[config.mk]
export PLATFORM = ihp-sg13g2
export DESIGN_NAME = uart_receiver_fsm
export DESIGN_NICKNAME = d
export VERILOG_FILES = /design/src/rtl/uart_receiver_fsm.sv
export SDC_FILE = /design/constraint.sdc
export NUM_CORES = 1
export LEC_CHECK = 0
export ABC_AREA = 1
export BUFFER_PORTS_ARGS = -buffer_cell sg13g2_buf_4
export CAP_MARGIN = 20
export CORE_MARGIN = 20
export CORE_UTILIZATION = 40
export DETAILED_ROUTE_END_ITERATION = 16
export PLACE_DENSITY_LB_ADDON = 0.3
export SLEW_MARGIN = 40
export SYNTH_ARGS = -nofsm -noshare
export SYNTH_HDL_FRONTEND = slang
export SYNTH_SLANG_ARGS = --single-unit
[constraint.sdc]
create_clock -name UCLK -period 1 [get_ports UCLK]
set_clock_uncertainty 0.1 [all_clocks]
set_input_delay 0.15 -clock UCLK [delete_from_list [all_inputs] [get_ports UCLK]]
set_output_delay 0.15 -clock UCLK [all_outputs]
set_load 0.02 [all_outputs]
[src/rtl/uart_receiver_fsm.sv]
// UART receive FSM: 2-flop synchroniser, mid-bit sampling, LSB-first deserialise, parity/stop checks.
// Define UART_RX_MAJORITY_VOTE_EN to replace the single mid-bit sample with a 3-sample majority vote.
module uart_receiver_fsm #(
  parameter int DATA_WIDTH = 8,
  parameter int PRESCALE   = 16
) (
  input  logic                  UCLK,
  input  logic                  reset,
  input  logic                  rx_in,
  input  logic                  parity_enable,
  input  logic                  parity_type,
  output logic [DATA_WIDTH-1:0] data_out,
  output logic                  data_valid,
  output logic                  parity_error,
  output logic                  framing_error,
  output logic                  busy
);

  localparam int CW = $clog2(PRESCALE);
  localparam int BW = (DATA_WIDTH > 1) ? $clog2(DATA_WIDTH) : 1;
  localparam logic [CW-1:0] EC_LAST = CW'(PRESCALE - 1);
  localparam logic [BW-1:0] BI_LAST = BW'(DATA_WIDTH - 1);
`ifdef UART_RX_MAJORITY_VOTE_EN
  localparam logic [CW-1:0] EC_V0 = CW'(PRESCALE / 2 - 2);
  localparam logic [CW-1:0] EC_V1 = CW'(PRESCALE / 2 - 1);
  localparam logic [CW-1:0] EC_S  = CW'(PRESCALE / 2);
`else
  localparam logic [CW-1:0] EC_S  = CW'(PRESCALE / 2 - 1);
`endif

  typedef enum logic [2:0] {IDLE, START, DATA, PARITY, STOP} state_t;

  state_t                state_q;
  logic                  rx_meta_q;
  logic                  rx_s_q;
  logic [CW-1:0]         ec_q;
  logic [BW-1:0]         bi_q;
  logic [DATA_WIDTH-1:0] shift_q;
  logic                  par_en_q;
  logic                  par_type_q;
  logic                  perr_q;
  logic [DATA_WIDTH-1:0] data_out_q;
  logic                  data_valid_q;
  logic                  parity_error_q;
  logic                  framing_error_q;
  logic                  sample;
  logic                  at_s;
  logic                  at_last;

`ifdef UART_RX_MAJORITY_VOTE_EN
  logic vote0_q;
  logic vote1_q;

  // The third vote is the live rx_s at the decision cycle itself.
  always_ff @(posedge UCLK or negedge reset) begin
    if (!reset) begin
      vote0_q <= 1'b1;
      vote1_q <= 1'b1;
    end else if (state_q != IDLE) begin
      if (ec_q == EC_V0) vote0_q <= rx_s_q;
      if (ec_q == EC_V1) vote1_q <= rx_s_q;
    end
  end

  assign sample = (vote0_q & vote1_q) | (vote0_q & rx_s_q) | (vote1_q & rx_s_q);
`else
  assign sample = rx_s_q;
`endif

  assign at_s    = (ec_q == EC_S);
  assign at_last = (ec_q == EC_LAST);

  always_ff @(posedge UCLK or negedge reset) begin
    if (!reset) begin
      state_q         <= IDLE;
      rx_meta_q       <= 1'b1;
      rx_s_q          <= 1'b1;
      ec_q            <= '0;
      bi_q            <= '0;
      shift_q         <= '0;
      par_en_q        <= 1'b0;
      par_type_q      <= 1'b0;
      perr_q          <= 1'b0;
      data_out_q      <= '0;
      data_valid_q    <= 1'b0;
      parity_error_q  <= 1'b0;
      framing_error_q <= 1'b0;
    end else begin
      rx_meta_q    <= rx_in;
      rx_s_q       <= rx_meta_q;
      data_valid_q <= 1'b0;
      if (state_q != IDLE) ec_q <= at_last ? '0 : ec_q + CW'(1);
      case (state_q)
        IDLE: begin
          par_en_q   <= parity_enable;
          par_type_q <= parity_type;
          if (!rx_s_q) begin
            state_q <= START;
            ec_q    <= '0;
          end
        end
        START: begin
          if (at_s && sample) begin
            state_q <= IDLE;
          end else if (at_last) begin
            state_q <= DATA;
            bi_q    <= '0;
          end
        end
        DATA: begin
          if (at_s) shift_q <= {sample, shift_q[DATA_WIDTH-1:1]};
          if (at_last) begin
            if (bi_q == BI_LAST) state_q <= par_en_q ? PARITY : STOP;
            else                 bi_q    <= bi_q + BW'(1);
          end
        end
        PARITY: begin
          if (at_s)    perr_q  <= sample ^ (^shift_q) ^ par_type_q;
          if (at_last) state_q <= STOP;
        end
        STOP: begin
          // Leave half a bit early so a back-to-back start edge is not missed.
          if (at_s) begin
            data_out_q      <= shift_q;
            data_valid_q    <= 1'b1;
            framing_error_q <= ~sample;
            parity_error_q  <= par_en_q & perr_q;
            state_q         <= IDLE;
          end
        end
        default: state_q <= IDLE;
      endcase
    end
  end

  assign data_out      = data_out_q;
  assign data_valid    = data_valid_q;
  assign parity_error  = parity_error_q;
  assign framing_error = framing_error_q;
  assign busy          = (state_q != IDLE);

endmodule

==> Word level (Yosys, flattened, before mapping) <==
Cells that the tools add are included.
{ "totals": {"ff_bits": 34, "input_bits": 5, "output_inout_bits": 12} }
{ "op_classes": {"add_sub_neg": 2, "eq_ne": 16, "muxes": 20, "bitwise_logic": 4, "reduce_logical": 10} }
{ "ops": {"columns": ["op", "n"], "rows": [
  ["$mux 3", 12],
  ["$mux 4", 4],
  ["$ne 2x2->1 const B", 8],
  ["$pmux 3 s5", 1],
  ["$reduce_xor 8->1", 1],
  ["$eq 3x2->1 const B", 2],
  ["$eq 3x3->1 const B", 2],
  ["$pmux 3 s2", 1],
  ["$reduce_and 2->1", 3],
  ["$reduce_and 6->1", 1],
  ["$reduce_and 5->1", 1],
  ["$add 4x1->4 const B", 1],
  ["$eq 4x3->1 const B", 1],
  ["$eq 4x4->1 const B", 1],
  ["$add 3x1->3 const B", 1],
  ["$eq 3x1->1 const B", 1],
  ["$logic_not 3->1", 1],
  ["$ne 3x3->1 const B", 1],
  ["$reduce_bool 3->1", 1],
  ["$mux 1", 2],
  ["$reduce_bool 2->1", 1],
  ["$xor 1x1->1", 2],
  ["$and 1x1->1", 1],
  ["$logic_and 1x1->1", 1],
  ["$not 1->1", 1]
]} }

==> Logic depth before layout (Yosys ltp) <==
Gate-level depths: netlist (run 1).
{ "depth": {"ltp_word": 5, "mapped_depth": 10, "mapped_depth_nobuf": 10} }

==> Least setup slack after synthesis (run 1) <==
OpenSTA, ideal clock, no wires.
{ "synth_timing": {"kind": "flip-flop to flip-flop", "start": "register ec_q[0]", "end": "register state_q[2]", "setup_time_ps": 127, "t_arrival_ps": 811, "required_ps": 773, "path_slack_ps": -38, "stages_incl_launch_ff": 9, "path_cell_list": "dfrbpq_1 -> nand3_1 -> nor2_2 -> nand2_1 -> nand2_1 -> nand2_1 -> nand2_1 -> nand2_2 -> o21ai_1"} }
{ "synth_between": {"elab_chain_cells": 4, "elab_cells_between_ends": 10, "classes_between": "eq/ne (6); mux (2); reduce/logical (2)"} }
{ "synth_lines": {"columns": ["item", "line", "text"], "rows": [
  ["start: declaration", "36", "logic [CW-1:0] ec_q;"],
  ["start signal: assignment", "92", "if (state_q != IDLE) ec_q <= at_last ? '0 : ec_q + CW'(1);"],
  ["$eq 4x3->1", "70", "assign at_s = (ec_q == EC_S);"],
  ["$logic_and 1x1->1", "103", "if (at_s && sample) begin"],
  ["$ne 3x3->1 (no line) / $mux 3 (equally long branches)", null, null],
  ["$reduce_and 6->1 (no line) / $pmux 3 s5 (equally long branches)", null, null],
  ["end signal: assignment", "113", "if (bi_q == BI_LAST) state_q <= par_en_q ? PARITY : STOP;"],
  ["end: declaration", "33", "state_t state_q;"]
]} }
Several ways; a longest one is shown, not always the timed one.
A chain may end at the register's enable or synchronous reset.

==> Final worst setup path (run 1) <==
Ends and elaborated chain as after synthesis.

==> results.md, run 1 <==
* Metal3 wire len at 2030 µm
* Cells after Synth at 171
* Max IR drop VDD at 0.0149 V
* CTS clock-pin slew for the worst setup and hold paths at 40 ps
* PortBufs at 16
* Num CTS Buffers at 9
* Grt ovf at 0
* Via-to-Cell Ratio at 5.51
* Slew @ Worst Pin at 182 ps
* Min Tclk post-route at 1150 ps
* Drt pass-1 iters at 4
* Reg2reg setup slack at -150 ps
* WL Metal2 at 2810 µm
* WHS Path Cells at 2
* Tap Cells at 0
* Depth of the CTS H-tree at 3
* Final non-filler cell total at 255
* Sequential cell area fraction in the yosys report at 58.8%
* TritonCTS clock tree: done
* Critical Path Sink Type: register
* Outcome: complete, but fails checks
* Clk buf depth at 2
* Max Cap Violations at 0
* Distinct cells, synth at 22
* Number of global-route vias before repair at 1400
* Die Width at 124 µm
* Lkg Pwr at 199 nW
* Placed Cells at 212
* Mapped Area at 2830 µm²
* Final setup vio count at 27
* Hold Crit Class: in2reg
* Relative slew slack at 92.7%
* Pins Over Slew Limit at 0
* Fmax at 0.867 GHz
* Share of cells above drive strength 1 at 27.5%
* Io pins at 17
* Final hold vios at 0
* Crit path launch type: register
* Yosys top cell by area: dfrbpq_1
* Worst-skew pair later-pin latency at 230 ps
* Die area at 15400 µm²
* R2R depth at 8
* Initial antenna violation count at 0
* CP required at 990 ps
* DIE HEIGHT at 124 µm
* WP data arrival at 1140 ps
* Vias at 1405
* P per Cell Area at 1060 nW/µm²
* Drt drc at 0
* NumNets Final at 255
* # diodes at 0
* WL/cell at 19.9 µm
* Clock Sinks at 34
* Total Routed Length at 5070 µm
* HPWL after DPL at 3440 µm
* GPL Wtd Cong at 0.475
* Hold path endpoint: par_type_q$_DFFE_PN0P_
* Area share of the largest cell type after synthesis at 58.8%
* Global-route wire length before repair at 8140 µm
* Crit Path Class: reg2reg
* TNS Setup at -2810 ps
* Syn_area_per_cell at 16.6 µm²
* Synth top area cells: dfrbpq_1 (59%), nand2_1 (9.0%), o21ai_1 (7.7%)
* Layout area overhead at 36.3%
* Worst setup margin at -153 ps
* Worst reg2reg endpoint: state_q[2]$_DFFE_PN0P_
* Ys Warns at 1
* Tcrit/Tclk final at 115%
* Largest net degree at the start of global routing at 9
* CP max FO at 6
* Failing checks: setup timing
* R2r startpoint: ec_q[0]$_DFF_PN0_
* #FFs+latches synth at 34
* Max-fanout violation count at 0
* Drt first-iter violations at 52
* CTS root buf: buf_4
* Unrepaired setup endpoints after global routing: true
* Placeable core area at 6630 µm²
* Num rows at 21
* Gr usage total at 4.76%
* Post-synth net total at 176
* WL Metal4 at 220 µm
* Min-Delay Startpoint: parity_type
* Post-route ant nets at 0
* Initial core utilization at 42.7%
-- worst max-delay path by stage --
stage / startpoint / endpoint / slack (ps) / cells past startpoint
2_1_floorplan: ec_q[1]$_DFF_PN0_ / state_q[2]$_DFFE_PN0P_ / -10 / 8
3_3_place_gp: state_q[1]$_DFFE_PN0P_ / bi_q[2]$_DFFE_PN0P_ / -30 / 8
3_5_place_dp: state_q[1]$_DFFE_PN0P_ / state_q[1]$_DFFE_PN0P_ / -70 / 9
4_1_cts: ec_q[0]$_DFF_PN0_ / state_q[2]$_DFFE_PN0P_ / -80 / 8
5_1_grt: ec_q[0]$_DFF_PN0_ / state_q[2]$_DFFE_PN0P_ / -240 / 8
6_report: ec_q[0]$_DFF_PN0_ / state_q[2]$_DFFE_PN0P_ / -150 / 8
-- sequential cells by signal, summed over array words and instances (netlist names), 3 cells and up --
signal	cells
ec_q	4
bi_q	3
data_out	8
state_q	3
shift_q	8
-- Yosys cell counts --
master and count:
inv_2 1, nor3_1 1, a21oi_2 1, o21ai_1 24
xor2_1 3, nand3_1 10, nand2_1 35, nor2_2 2
a22oi_1 2, buf_2 1, nand2_2 3, inv_1 25
buf_4 1, a21oi_1 5, mux2_1 2, nand2b_1 6
nor2b_1 2, and4_1 1, nor2_1 6, xnor2_1 5
dfrbpq_1 34, buf_1 1
-- where the power goes --
| part | internal [mW] | switching [mW] |
|---|---|---|
| clock network | 0.358 | 0.320 |
| registers | 2.14 | 0.0911 |
| logic | 0.588 | 0.610 |
-- placed cells by master (no fill, tap or decap) --
| cell | instances |
|---|---|
| a21oi_1 | 3 |
| a21oi_2 | 3 |
| a22oi_1 | 2 |
| and4_1 | 1 |
| buf_1 | 40 |
| buf_2 | 4 |
| buf_4 | 26 |
| buf_8 | 9 |
| dfrbpq_1 | 29 |
| dfrbpq_2 | 5 |
| dlygate4sd3_1 | 2 |
| inv_1 | 27 |
| inv_2 | 4 |
| inv_4 | 1 |
| mux2_1 | 2 |
| nand2_1 | 26 |
| nand2_2 | 12 |
| nand2b_1 | 6 |
| nand3_1 | 10 |
| nor2_1 | 3 |
| nor2_2 | 5 |
| nor2b_1 | 1 |
| nor2b_2 | 1 |
| nor3_1 | 1 |
| o21ai_1 | 24 |
| xnor2_1 | 5 |
| xor2_1 | 3 |
-- worst max-delay path: stages, from the launching register on --
cell	delay (ps)
dfrbpq_2	190
nand3_1	130
nor2_2	180
nand2_2	90
nand2_2	50
nand2_2	50
nand2_2	40
nand2_2	80
o21ai_1	120
-- per-stage QoR --
step,power (mW),hold WS (ps),utilization [%],setup slack (ps),cell area (µm²)
6_report,4.10,22.9,58.2,-153,3860
5_1_grt,4.31,6.65,58.2,-236,3860
4_1_cts,3.96,18.3,55.7,-80.0,3690
3_5_place_dp,3.03,87.0,49.6,-71.6,3290
3_3_place_gp,2.99,85.7,49.6,-29.4,3290
2_1_floorplan,2.73,83.6,-,-13.2,2850
-- area by class of cell --
cell class / instances / area [µm²]
clock inverter: 6 / 32.7
sequential: 34 / 1670
multi-input combinational: 108 / 1050
inverter: 26 / 154
timing repair buffer: 71 / 811
clock buffer: 10 / 138
fill: 354 / 2770
-- kinds of logic after synthesis --
| kind of cell | after synthesis | share of synthesized area [%] |
|---|---|---|
| AND/OR/NAND/NOR | 66 | 19.0 |
| flip-flops | 34 | 58.8 |
| AO/OA/AOI/OAI | 32 | 10.6 |
| buffers and inverters | 29 | 6.15 |
| XOR/XNOR | 8 | 4.10 |
| multiplexers | 2 | 1.28 |
-- routing by layer --
layer   global-route usage [%]  up-vias  part of all wire [%]
Metal5                       0        -                 0.059
Metal4                       0        2                   4.3
Metal3                    6.74       45                    40
Metal2                    13.1      622                    55
Metal1                       -      736                     -
-- timing repair --
item | CTS | global route
pin swaps | 7 | 10
gates resized for setup | 14 | 24
endpoints found under the setup margin | 24 | 30
hold buffers | 2 | 0
hold endpoints to repair | 2 | 0
setup buffers | 16 | 13
(Power assumes the default switching activity.)
==> run 2, diff against run 1 <==
==> constraint.sdc (replaced) <==
create_clock -name UCLK -period 1 [get_ports UCLK]
set_clock_uncertainty 0.1 [all_clocks]
set_input_delay 0 -clock UCLK [delete_from_list [all_inputs] [get_ports UCLK]]
set_output_delay 0 -clock UCLK [all_outputs]
set_load 0.02 [all_outputs]
==> run 2 against run 1 <==
  * The flow still finishes with violations (setup timing)
  * Sequential power is essentially flat
  * Clock power grew 2%
  * Count of clock-buffer cells in the layout is the same
  * Combinational power shrank 5%
  * Via count shrank 2.1%
  * Sequential cell count is the same
  * Total power shrank 1.1%
  * Die area is the same
  * Largest cell class unchanged
==> results.md, run 2 (same netlist as run 1, synthesis figures left out) <==
* Outcome: complete, but fails checks
* Failing checks: setup timing
* PortBufs at 16 (unchanged)
* Drt drc at 0 (unchanged)
* Grt ovf at 0 (unchanged)
* Max Cap Violations at 0 (unchanged)
* Fmax at 0.891 GHz (+2.7%)
* Num CTS Buffers at 9 (unchanged)
* Crit Path Class: reg2reg
* Largest net degree at the start of global routing at 9 (unchanged)
* Max IR drop VDD at 0.0149 V (+0.42%)
* Tcrit/Tclk final at 112% (-3.0 points)
* Share of cells above drive strength 1 at 25.0% (-2.5 points)
* Placeable core area at 6630 µm² (unchanged)
* NumNets Final at 252 (-1.2%)
* Most used cell, CP: nand2_1
* CTS clock-pin slew for the worst setup and hold paths at 40 ps (about the same)
* Gr usage total at 4.70% (-0.059 points)
* Fin util at 57.2% (-1.0 points)
* Post-route ant nets at 0 (unchanged)
* Most frequent cells in the layout: buf_1 (38), dfrbpq_1 (31), nand2_1 (29), inv_1 (27), buf_4 (27)
* Crit-path slowest cell: dfrbpq_2
* CP required at 1000 ps (about the same)
* Sw Share at 24.4% (-0.47 points)
* Pins Over Slew Limit at 0 (unchanged)
* Die area at 15400 µm² (unchanged)
* Tap Cells at 0 (unchanged)
* Clock Sinks at 34 (unchanged)
* Relative slew slack at 91.3% (-1.5 points)
* Layout area overhead at 33.9%
* Max-fanout violation count at 0 (unchanged)
* Via-to-Cell Ratio at 5.46 (-0.90%)
* Drt first-iter violations at 54 (+3.8%)
* Min Tclk post-route at 1120 ps (-29.9 ps)
* Die Width at 124 µm (unchanged)
* Drt pass-1 iters at 4 (unchanged)
* WL/cell at 20.0 µm (+0.45%)
* Total Routed Length at 5030 µm (-0.73%)
* Depth of the CTS H-tree at 3 (unchanged)
* Slew @ Worst Pin at 219 ps (+36.6 ps)
* GPL Wtd Cong at 0.476 (about the same)
* Final hold vios at 0 (unchanged)
* Commonest non-fill, non-tap cell in the layout: buf_1
* Unrepaired setup endpoints after global routing: true
* Io pins at 17 (unchanged)
* NetSw at 0.991 mW (-3.0%)
* FILL cells at 366 (+3.4%)
* HPWL after DPL at 3510 µm (+1.9%)
* CTS root buf: buf_4
* Initial antenna violation count at 0 (unchanged)
* Num rows at 21 (unchanged)
* Worst-skew pair later-pin latency at 230 ps (about the same)
* Vias at 1376 (-2.1%)
* Placement Cell Area at 3300 µm² (+0.44%)
* TritonCTS clock tree: done
* CP max FO at 4 (-2)
* Clk buf depth at 2 (unchanged)
* Max stage delay on crit path at 200 ps (about the same)
* # diodes at 0 (unchanged)
* Internal power at 3.07 mW (-0.46%)
* Initial core utilization at 42.7% (unchanged)
* Top Layer Used: Metal4
* WL Metal2 at 2740 µm (-2.6%)
* Hold Crit Class: in2async
* Crit path cell chain: buf_1 > nor3_1 > nor2b_1 > nor2_2 > nand2_2 > nand2_1 > nand2_1
* DIE HEIGHT at 124 µm (unchanged)
* Global-route wire length before repair at 7930 µm (-2.6%)
* Final non-filler cell total at 252 (-1.2%)
* Final instance area at 3790 µm² (-1.8%)
* WP data arrival at 1120 ps (-20 ps)
* Lkg Pwr at 199 nW (-0.10%)
* Clock share of power at 17.0% (+0.5 points)
* Flop pwr share at 54.8% (+0.5 points)
* Final setup vio count at 29 (+7.4%)
* Final Power at 4.06 mW (-1.1%)
* Number of global-route vias before repair at 1339 (-4.4%)
* Metal3 wire len at 2050 µm (+0.74%)
* P per Cell Area at 1070 nW/µm² (+0.72%)
* Crit path launch type: register
* Placed Cells at 216 (+1.9%)
* Worst setup margin at -123 ps (+29.9 ps)
* Combinational share of power at 28.1% (-1.1 points)
* Critical Path Sink Type: register
* Hold slack at 14.4 ps (-8.50 ps)
* WL Metal4 at 244 µm (+11%)
-- run 2: cell types whose count changed in the layout (fill, tap and decap cells not counted), sizes merged --
cell / before / now
buf: 79 / 75
dlygate4sd3: 2 / 3
-- run 2: timing repair --
item,4_1_cts,5_1_grt
hold endpoints to repair,3,0
endpoints found under the setup margin,26,31
setup buffers,19,1
hold buffers,3,0
pin swaps,10,7
resized for setup,20,10
-- run 2: path summary, 6_finish.rpt --
check	from	end	slack [ps]	cells after the start
worst max-delay path	state_q[1]$_DFFE_PN0P_	state_q[0]$_DFFE_PN0P_	-120	7
worst min-delay path	reset	ec_q[3]$_DFF_PN0_	10	2
worst max register to register	state_q[1]$_DFFE_PN0P_	state_q[0]$_DFFE_PN0P_	-120	7
worst min register to register	rx_meta_q$_DFF_PN1_	rx_s_q$_DFF_PN1_	100	0
max in group asynchronous	reset	data_out[1]$_DFFE_PN0P_	650	2
min in group UCLK	rx_meta_q$_DFF_PN1_	rx_s_q$_DFF_PN1_	100	0
-- run 2: worst max-delay path: cells and delay by family, from the launching register on --
| kind | cells | cell delay (ps) |
|---|---|---|
| and+or+nand+nor | 6 | 630 |
| buffers and inverters | 1 | 70 |
| DFF | 1 | 200 |
-- run 2: per-layer routing --
| layer | track usage [%] | up-vias |
|---|---|---|
| Metal1 | - | 732 |
| Metal2 | 12.9 | 602 |
| Metal3 | 6.37 | 42 |
| Metal4 | 0.423 | 0 |
| Metal5 | 0 | - |
-- run 2: final cells by class --
class	instances	area [µm²]	share of cell area [%]
inverters	26	161	4.26
clock buffers	10	138	3.64
clock inverters	6	32.7	0.862
flip-flops and latches	34	1670	44.1
repair buffers	68	749	19.8
multi-input cells	108	1040	27.4
-- run 2: power groups by stage --
| stage | clock [mW] | sequential, mW | combinational (mW) |
|---|---|---|---|
| detailed placement | 0 | 2.25 | 0.797 |
| global route | 0.775 | 2.24 | 1.22 |
| CTS | 0.716 | 2.22 | 1.07 |
| global placement | 0 | 2.24 | 0.756 |
| finish | 0.692 | 2.23 | 1.14 |
| floorplan | 0 | 2.23 | 0.491 |
-- run 2: metrics by stage --
stage	setup TNS, ps	setup WS [ps]
5_1_grt	-4200	-197
6_report	-2010	-123
2_1_floorplan	-24.4	-13.2
3_3_place_gp	-187	-42.3
4_1_cts	-941	-66.5
3_5_place_dp	-772	-83.4
==> run 3, diff against run 2 <==
Settings changed: GPL_TIMING_DRIVEN set to 0.
==> run 3 against run 2 <==
  * The flow still finishes with violations (setup timing)
  * Clock power fell by 0.6%
  * Count of clock-buffer cells in the layout did not move
  * First-iteration DRC count rose by 54%
  * Die area did not move
  * Total power fell by 1.3%
  * Non-clock buffer count rose by 1
  * Global-route usage rose by 0.12 points
  * Core utilization rose by 1.7 points
  * Critical path depth rose by 2
  * Design area rose by 2.9%
  * Largest cell class unchanged
==> results.md, run 3 (same netlist as run 1, synthesis figures left out) <==
* Largest net degree at the start of global routing at 9 (unchanged)
* Clock share of power at 17.2% (+0.2 points)
* Final non-filler cell total at 253 (+0.40%)
* Placed Cells at 196 (-9.3%)
* PortBufs at 16 (unchanged)
* Most frequent cells in the layout: buf_1 (36), nand2_1 (29), dfrbpq_1 (29), inv_1 (27)
* Lkg Pwr at 201 nW (+1.3%)
* Layout area overhead at 37.8%
* Drt pass-1 iters at 4 (unchanged)
* Final hold vios at 0 (unchanged)
* Crit Path Class: reg2reg
* Slew @ Worst Pin at 248 ps (+29.6 ps)
* GPL Wtd Cong at 0.474 (-0.25%)
* Final setup vio count at 26 (-10%)
* WP data arrival at 1160 ps (+40 ps)
* Via-to-Cell Ratio at 5.53 (+1.2%)
* Clk buf depth at 2 (unchanged)
* Post-route ant nets at 0 (unchanged)
* Hold slack at 81.1 ps (+66.8 ps)
* Num rows at 21 (unchanged)
* Crit path launch type: register
* Gr usage total at 4.82% (+0.12 points)
* Commonest non-fill, non-tap cell in the layout: buf_1
* Max Cap Violations at 0 (unchanged)
* Sw Share at 24.8% (+0.36 points)
* Combinational share of power at 27.0% (-1.1 points)
* Unrepaired setup endpoints after global routing: true
* Critical Path Sink Type: register
* Flop pwr share at 55.8% (+1.0 points)
* Clock Sinks at 34 (unchanged)
* TritonCTS clock tree: done
* Total Routed Length at 5210 µm (+3.5%)
* Depth of the CTS H-tree at 3 (unchanged)
* # diodes at 0 (unchanged)
* Number of global-route vias before repair at 1375 (+2.7%)
* Outcome: complete, but fails checks
* CP max FO at 5 (+1)
* Placement Cell Area at 3140 µm² (-4.8%)
* Min Tclk post-route at 1170 ps (+48.6 ps)
* Worst reg2reg endpoint: bi_q[2]$_DFFE_PN0P_
* Max-fanout violation count at 0 (unchanged)
* Hold Crit Class: in2async
* NumNets Final at 253 (+0.40%)
* Placeable core area at 6630 µm² (unchanged)
* Vias at 1398 (+1.6%)
* CTS clock-pin slew for the worst setup and hold paths at 40 ps (about the same)
* Die area at 15400 µm² (unchanged)
* R2r startpoint: state_q[1]$_DFFE_PN0P_
* Fmax at 0.854 GHz (-4.2%)
* Failing checks: setup timing
* WL/cell at 20.6 µm (+3.1%)
* Tcrit/Tclk final at 117% (+4.9 points)
* Num CTS Buffers at 9 (unchanged)
* Initial core utilization at 42.7% (unchanged)
* R2R depth at 9 (+2)
* Worst-skew pair later-pin latency at 220 ps (about the same)
* Drt first-iter violations at 83 (+54%)
* Grt ovf at 0 (unchanged)
* Max IR drop VDD at 0.0330 V (+120%)
* Internal power at 3.02 mW (-1.8%)
* Drt drc at 0 (unchanged)
* CP required at 990 ps (about the same)
* Reg2reg setup slack at -170 ps (-50 ps)
* Final instance area at 3900 µm² (+2.9%)
* Share of cells above drive strength 1 at 26.9% (+1.9 points)
* Worst setup margin at -172 ps (-48.6 ps)
* CTS root buf: buf_4
* Initial antenna violation count at 0 (unchanged)
* P per Cell Area at 1030 nW/µm² (-4.1%)
* DIE HEIGHT at 124 µm (unchanged)
* NetSw at 0.992 mW (+0.17%)
* Global-route wire length before repair at 8220 µm (+3.6%)
* Io pins at 17 (unchanged)
* Relative slew slack at 90.1% (-1.2 points)
* Pins Over Slew Limit at 0 (unchanged)
* HPWL after DPL at 3310 µm (-5.7%)
* Tap Cells at 0 (unchanged)
* Die Width at 124 µm (unchanged)
[run 3: metrics by stage]
stage               total power, mW  setup TNS, ps  util, %  setup WS (ps)
floorplan                      2.73          -24.4        -          -13.2
global placement               2.89          -2570     46.4           -129
CTS                            3.82          -1120     55.9          -95.3
finish                         4.01          -3010     58.8           -172
detailed placement             2.94          -6780     47.4           -360
global route                   4.20          -4940     58.8           -244
[run 3: layer usage]
| metal | wire length [µm] | global-route usage [%] | up-vias |
|---|---|---|---|
| Metal5 | 0 | 0 | - |
| Metal4 | 200 | 0.121 | 0 |
| Metal2 | 2850 | 12.9 | 628 |
| Metal3 | 2160 | 7.06 | 40 |
| Metal1 | - | - | 730 |
[run 3: power by group through the flow]
stage	clock, mW	sequential (mW)	combinational [mW]
floorplan	0	2.23	0.491
CTS	0.710	2.24	0.877
global route	0.775	2.25	1.17
finish	0.688	2.24	1.08
global placement	0	2.25	0.638
detailed placement	0	2.26	0.683
[run 3: final cells by class]
type | instances | area, µm²
Timing Repair Buffer | 66 | 784
Inverter | 26 | 154
Sequential cell | 34 | 1670
Multi-Input combinational cell | 108 | 1040
Clock buffer | 10 | 138
Fill cell | 331 | 2730
Clock inverter | 6 | 32.7
Buffer | 3 | 78.0
[run 3: worst max path at each step]
stage | start | depth (start not counted) | end | slack [ps]
global route | ec_q[0]$_DFF_PN0_ | 8 | state_q[2]$_DFFE_PN0P_ | -240
CTS | ec_q[2]$_DFF_PN0_ | 8 | state_q[2]$_DFFE_PN0P_ | -100
finish | state_q[1]$_DFFE_PN0P_ | 9 | bi_q[2]$_DFFE_PN0P_ | -170
detailed placement | ec_q[1]$_DFF_PN0_ | 7 | data_out[7]$_DFFE_PN0P_ | -360
floorplan | ec_q[1]$_DFF_PN0_ | 8 | state_q[2]$_DFFE_PN0P_ | -10
global placement | ec_q[1]$_DFF_PN0_ | 5 | data_out[7]$_DFFE_PN0P_ | -130
[run 3: what timing repair did]
item,in CTS,in global routing
resized for setup,31,12
setup buffers,26,15
hold endpoints to repair,3,0
pin swaps,15,14
endpoints found under the setup margin,31,27
hold buffers,3,0
[run 3: critical path, stage by stage, from the launching register on]
cell and delay, ps:
dfrbpq_2 210, inv_4 30, nor2_2 70, inv_2 40, nor2_2 80, o21ai_1 100, buf_1 100, a21oi_2 130
nand2b_1 90, a22oi_1 100
